**config.mk**
```make
export PLATFORM = asap7
export DESIGN_NAME = alu_seq
export DESIGN_NICKNAME = d
export VERILOG_FILES = /design/src/rtl/alu_pkg.sv /design/src/rtl/alu_mul_seq.sv /design/src/rtl/alu_seq.sv
export SDC_FILE = /design/constraint.sdc
export NUM_CORES = 1
export LEC_CHECK = 0
export BUFFER_PORTS_ARGS = -buffer_cell BUFx2_ASAP7_75t_R
export CORE_MARGIN = 1.2
export CORE_UTILIZATION = 25
export CORNER = BC
export DETAILED_ROUTE_END_ITERATION = 10
export PLACE_DENSITY = 0.52
export SYNTH_ARGS = -nofsm -noshare
export SYNTH_HDL_FRONTEND = slang
export SYNTH_SLANG_ARGS = --single-unit
```
**constraint.sdc**
```tcl
# times in ps, capacitances in fF
create_clock -name clk -period 410 [get_ports clk]
set_clock_uncertainty 10 [all_clocks]
set_input_delay 0 -clock clk [delete_from_list [all_inputs] [get_ports clk]]
set_output_delay 0 -clock clk [all_outputs]
set_load 1 [all_outputs]
```
**src/rtl/alu_pkg.sv**
```systemverilog
// Shared opcode encodings, FSM state type and default width for the sequential ALU.
package alu_pkg;

    localparam int ALU_DATA_W = 32;

    localparam logic [3:0] OP_SLL  = 4'b0000;
    localparam logic [3:0] OP_SRL  = 4'b0010;
    localparam logic [3:0] OP_SRA  = 4'b0011;
    localparam logic [3:0] OP_SLT  = 4'b0100;
    localparam logic [3:0] OP_SLTU = 4'b0101;
    localparam logic [3:0] OP_ADD  = 4'b1000;
    localparam logic [3:0] OP_SUB  = 4'b1010;
    localparam logic [3:0] OP_AND  = 4'b1100;
    localparam logic [3:0] OP_OR   = 4'b1101;
    localparam logic [3:0] OP_XOR  = 4'b1110;
    localparam logic [3:0] OP_MUL  = 4'b1111;

    typedef enum logic [1:0] {
        IDLE,
        MUL,
        DONE
    } state_t;

endpackage

```
**src/rtl/alu_mul_seq.sv**
```systemverilog
// Iterative shift-add multiplier: one multiplier bit per cycle, DATA_W cycles per product.
// done pulses for one cycle, with product holding the low DATA_W bits.
module alu_mul_seq
    import alu_pkg::*;
#(
    parameter int DATA_W = ALU_DATA_W
) (
    input  logic              clk,
    input  logic              rst,
    input  logic              start,
    input  logic [DATA_W-1:0] a,
    input  logic [DATA_W-1:0] b,
    output logic              done,
    output logic [DATA_W-1:0] product
);

    localparam int CNT_W = $clog2(DATA_W) + 1;

    logic [DATA_W-1:0] acc;
    logic [DATA_W-1:0] multiplicand;
    logic [DATA_W-1:0] multiplier;
    logic [CNT_W-1:0]  cnt;
    logic              running;

    always_ff @(posedge clk) begin
        if (rst) begin
            acc          <= '0;
            multiplicand <= '0;
            multiplier   <= '0;
            cnt          <= '0;
            running      <= 1'b0;
            done         <= 1'b0;
        end else begin
            done <= 1'b0;
            if (start) begin
                acc          <= '0;
                multiplicand <= a;
                multiplier   <= b;
                cnt          <= CNT_W'(DATA_W);
                running      <= 1'b1;
            end else if (running) begin
                acc          <= acc + (multiplier[0] ? multiplicand : '0);
                multiplicand <= multiplicand << 1;
                multiplier   <= multiplier >> 1;
                cnt          <= cnt - 1'b1;
                // Last iteration: acc holds the full product after this edge.
                if (cnt == CNT_W'(1)) begin
                    running <= 1'b0;
                    done    <= 1'b1;
                end
            end
        end
    end

    assign product = acc;

endmodule

```
**src/rtl/alu_seq.sv**
```systemverilog
// Handshaked sequential ALU: single-cycle ops plus optional iterative MUL.
// Build option ALU_MUL_EN enables the MUL state and the alu_mul_seq datapath.
module alu_seq
    import alu_pkg::*;
#(
    parameter int DATA_W  = ALU_DATA_W,
    parameter int SHAMT_W = $clog2(DATA_W)
) (
    input  logic              clk,
    input  logic              rst,
    input  logic              in_valid,
    output logic              in_ready,
    input  logic [DATA_W-1:0] inp1,
    input  logic [DATA_W-1:0] inp2,
    input  logic [3:0]        ctrl,
    output logic              out_valid,
    input  logic              out_ready,
    output logic [DATA_W-1:0] out1,
    output logic              zero
);

    state_t            state_q;
    state_t            state_d;
    logic              load_alu;
    logic              is_mul;
    logic [DATA_W-1:0] alu_res;
    logic [SHAMT_W-1:0] shamt;

    assign shamt = inp2[SHAMT_W-1:0];

    always_comb begin
        alu_res = '0;
        case (ctrl)
            OP_ADD:  alu_res = inp1 + inp2;
            OP_SUB:  alu_res = inp1 - inp2;
            OP_AND:  alu_res = inp1 & inp2;
            OP_OR:   alu_res = inp1 | inp2;
            OP_XOR:  alu_res = inp1 ^ inp2;
            OP_SLL:  alu_res = inp1 << shamt;
            OP_SRL:  alu_res = inp1 >> shamt;
            OP_SRA:  alu_res = DATA_W'($signed(inp1) >>> shamt);
            OP_SLT:  alu_res = {{(DATA_W-1){1'b0}}, ($signed(inp1) < $signed(inp2))};
            OP_SLTU: alu_res = {{(DATA_W-1){1'b0}}, (inp1 < inp2)};
            default: alu_res = '0;
        endcase
    end

`ifdef ALU_MUL_EN
    logic              mul_start;
    logic              mul_done;
    logic              load_mul;
    logic [DATA_W-1:0] mul_product;

    assign is_mul    = (ctrl == OP_MUL);
    assign mul_start = in_valid && in_ready && is_mul;

    alu_mul_seq #(
        .DATA_W(DATA_W)
    ) u_mul (
        .clk    (clk),
        .rst    (rst),
        .start  (mul_start),
        .a      (inp1),
        .b      (inp2),
        .done   (mul_done),
        .product(mul_product)
    );
`else
    assign is_mul = 1'b0;
`endif

    always_ff @(posedge clk) begin
        if (rst) begin
            state_q <= IDLE;
        end else begin
            state_q <= state_d;
        end
    end

    // In DONE, in_ready follows out_ready so a new op can replace the result being consumed.
    always_comb begin
        state_d  = state_q;
        in_ready = 1'b0;
        load_alu = 1'b0;
`ifdef ALU_MUL_EN
        load_mul = 1'b0;
`endif
        case (state_q)
            IDLE: begin
                in_ready = 1'b1;
                if (in_valid) begin
                    state_d  = is_mul ? MUL : DONE;
                    load_alu = !is_mul;
                end
            end
            DONE: begin
                in_ready = out_ready;
                if (out_ready) begin
                    if (in_valid) begin
                        state_d  = is_mul ? MUL : DONE;
                        load_alu = !is_mul;
                    end else begin
                        state_d = IDLE;
                    end
                end
            end
`ifdef ALU_MUL_EN
            MUL: begin
                if (mul_done) begin
                    state_d  = DONE;
                    load_mul = 1'b1;
                end
            end
`endif
            default: state_d = IDLE;
        endcase
    end

    always_ff @(posedge clk) begin
        if (rst) begin
            out1 <= '0;
            zero <= 1'b1;
        end else if (load_alu) begin
            out1 <= alu_res;
            zero <= (alu_res == '0);
`ifdef ALU_MUL_EN
        end else if (load_mul) begin
            out1 <= mul_product;
            zero <= (mul_product == '0);
`endif
        end
    end

    assign out_valid = (state_q == DONE);

endmodule

```
==> impl_metrics.yaml <==
status:
  run_status: "finished, final reports clean"
setup_path:
  crit_type: "in2reg"
  crit_slowest_cell: "AND5x1"
  startpoint_type: "input pin"
  path_cells: "BUFx3 > BUFx6f > AND3x1 > OA222x2 > AO21x2 > AOI211x1 > OA21x2 > OAI21x1 > XNOR2x2 > AOI221x1 > AND5x1 > AND4x1 > AO31x2"
  critPathMaxFanout: 56
  end_kind: "flip-flop"
  slowest_delay_ps: 35
  worst-path-buf-inv: 2
  critPathTopFamily: "compound AO/OA/AOI/OAI gates"
  required_ps: 427
  arrival_ps: 349
clock_tree:
  cts_buffers: 5
  cts_tree: "built"
  cts-root-buf: "BUFx8"
  cts_buffer_depth: 2
  ctsResizeCount: 0
  clkTransAtPathRegs_ps: 11
  clock-sinks: 34
  clk_latency_ps: 36
  h-tree-depth: 2
detailed_routing:
  dr.pass1.iters: 4
  via_per_inst: 9.054
  wire_per_inst_um: 3.503
  detail-route-antenna-nets: 0
  first_iter_violations: 546
  routed_wirelength_mm: 6.799
  via_count: 17574
  remaining_drc_errors: 0
timing:
  setup_slack_ps: 78.16
  worstMarginPinSlew_ps: 119.9
  setup_viol: 0
  fmax_mhz: 3013
  maxSlewViolCount: 0
  rsz0062_at_grt: "false"
  hold_viol: 0
  fin_crit_ps: 331.8
  tns_ps: 0
  relSlewSlack_pct: 62.53
  min_period_over_period_pct: 80.94
die:
  die_area_um2: 853.5
  fp.dieH_um: 29.21
  fp.coreArea_um2: 707.3
  fp-row-count: 98
  io_pins: 107
  start_util_pct: 25.42
  dieWidth_um: 29.21
power:
  leakage_uw: 0.1230
  ir_drop_v: 0.004594
  power_uw: 1030
  powerDensity_mw_per_mm2: 5473
cells_and_area:
  final_cell_mix: "AO21x1, OA211x2, AND2x2"
  fin_cells: 1941
  nets: 1768
  register_area_um2: 9.914
  final_common_cell: "AO21x1"
  drive_above_1_share_pct: 46.19
  fillers: 3358
  stdcell_area_um2: 188.2
  n_antenna_cell: 0
  multi_input_area_um2: 152.1
  area_growth_pct: 4.712
logic_synthesis:
  ys_ff_latch: 34
  postSynthNetCount: 1763
  syn_inst: 1689
  async_flop_share_pct: 0
  ys_warn_count: 1
  ys_seq_area_share_pct: 5.515
  syn-cell-area_um2: 179.8
  syn_area_per_cell_um2: 0.1064
  synth_ff_type: "DFFHQNx1"
  ys_types: 46
global_routing:
  grt_max_degree: 57
  grt_overflow: 0
  grt_pass1_wl_mm: 9.591
  first_global_vias: 14890
  track_usage_pct: 9.008
run:
  cap_viol_max_count: 0
worst_hold_path:
  hold_path.class: "in2reg"
place:
  dp.cells: 1926
  post-place-ws_ps: 46.10
  dp_hpwl_mm: 5.599
  gp_congestion: 0.6207
  io_buffers: 106
  dpl_cell_area_um2: 186.4
[cell usage after synthesis (5+ instances only)]
cell type / n / area share [%]
AO31x2: 15 / 1.9
BUFx3: 32 / 1.6
NOR2x1: 51 / 2.5
AND4x1: 27 / 1.5
AO211x2: 6 / 0.78
XNOR2x2: 52 / 4.6
OAI22x1: 8 / 0.65
AOI211x1: 19 / 1.8
AND2x2: 138 / 6.7
OA33x2: 10 / 0.81
AND5x1: 6 / 0.39
NAND2x1: 131 / 6.4
INVx2: 6 / 0.19
AO21x1: 184 / 9.0
NOR3x1: 7 / 0.62
AO22x1: 33 / 2.4
OA21x2: 97 / 5.5
AOI22x1: 5 / 0.41
AO222x2: 5 / 0.49
MAJx2: 55 / 4.0
AOI221x1: 15 / 1.7
XOR2x2: 28 / 2.5
AO221x1: 36 / 2.9
OA22x2: 6 / 0.49
BUFx2: 118 / 4.8
AO32x1: 11 / 0.71
OAI21x1: 51 / 3.3
DFFHQNx1: 34 / 5.5
INVx1: 120 / 2.9
OR2x2: 41 / 2.0
OR3x1: 55 / 2.7
OA211x2: 155 / 10
AOI21x1: 32 / 2.1
AND3x1: 56 / 2.7
OR4x1: 19 / 1.1
[cell type report]
cell class                 count  area share [%]
clock buffer                   8          0.6894
inverter                     126           2.974
multi-input combinational   1374           80.80
sequential                    34           5.267
tap                          246           3.811
timing repair buffer         153           6.460
[path summary, 6_finish.rpt]
| check | startpoint | end | slack [ps] | depth (start not counted) |
|---|---|---|---|---|
| max reg2reg | state_q[1]$_SDFFE_PP0P_ | zero$_SDFFE_PP1P_ | 120 | 10 |
| min reg2reg | out1[10]$_SDFFE_PP0P_ | out1[10]$_SDFFE_PP0P_ | 31 | 1 |
| min | out_ready | state_q[1]$_SDFFE_PP0P_ | 2 | 5 |
| max | inp2[0] | zero$_SDFFE_PP1P_ | 78 | 13 |
[worst min-delay path, delay by kind of cell]
kind                   cells  cell delay (ps)
buffers and inverters      3               34
and+or+nand+nor            1               17
AOI/OAI and AO/OA          1                7
[registers in the layout (all words and copies together) (netlist names)]
signal and count:
state_q 1, zero 1, out1 32
[timing repair]
| item | 4_1_cts | 5_1_grt |
|---|---|---|
| endpoints found under the hold margin | 12 | 0 |
| setup buffers | 0 | 0 |
| hold buffers | 7 | 0 |
[power breakdown]
| group | total (µW) | internal [µW] | switching, µW |
|---|---|---|---|
| clock | 124 | 80.4 | 43.9 |
| sequential | 143 | 139 | 3.70 |
| combinational | 763 | 351 | 412 |
| total | 1030 | 571 | 459 |
[per-stage QoR]
stage	utilization [%]	hold WS (ps)
after floorplan	-	-8.275
after global placement	26.36	11.28
after detailed placement	26.36	11.63
after CTS	26.61	1.912
after global routing	26.61	4.518
final	26.61	2.126
[metal layers]
layer	wire length, µm	part of all wire, %	GRT usage (%)	vias to the layer above
M1	-	-	-	6214
M2	2495	37	21.24	9847
M3	3246	48	18.11	1399
M4	876	13	2.751	114
M5	180	2.6	1.528	0
M6	0	0	0	0
M7	0	0	0	-
[cells by family after synthesis]
| logic type | count (synthesis) | synth area share, % |
|---|---|---|
| AO/OA/AOI/OAI | 695 | 45.66 |
| AND/OR/NAND/NOR | 540 | 27.37 |
| buffers and inverters | 281 | 9.879 |
| XOR/XNOR | 82 | 7.332 |
| adder cells (fa/ha/maj) | 57 | 4.242 |
| flip-flops | 34 | 5.515 |
No activity file was read; power rests on OpenSTA's default activity.
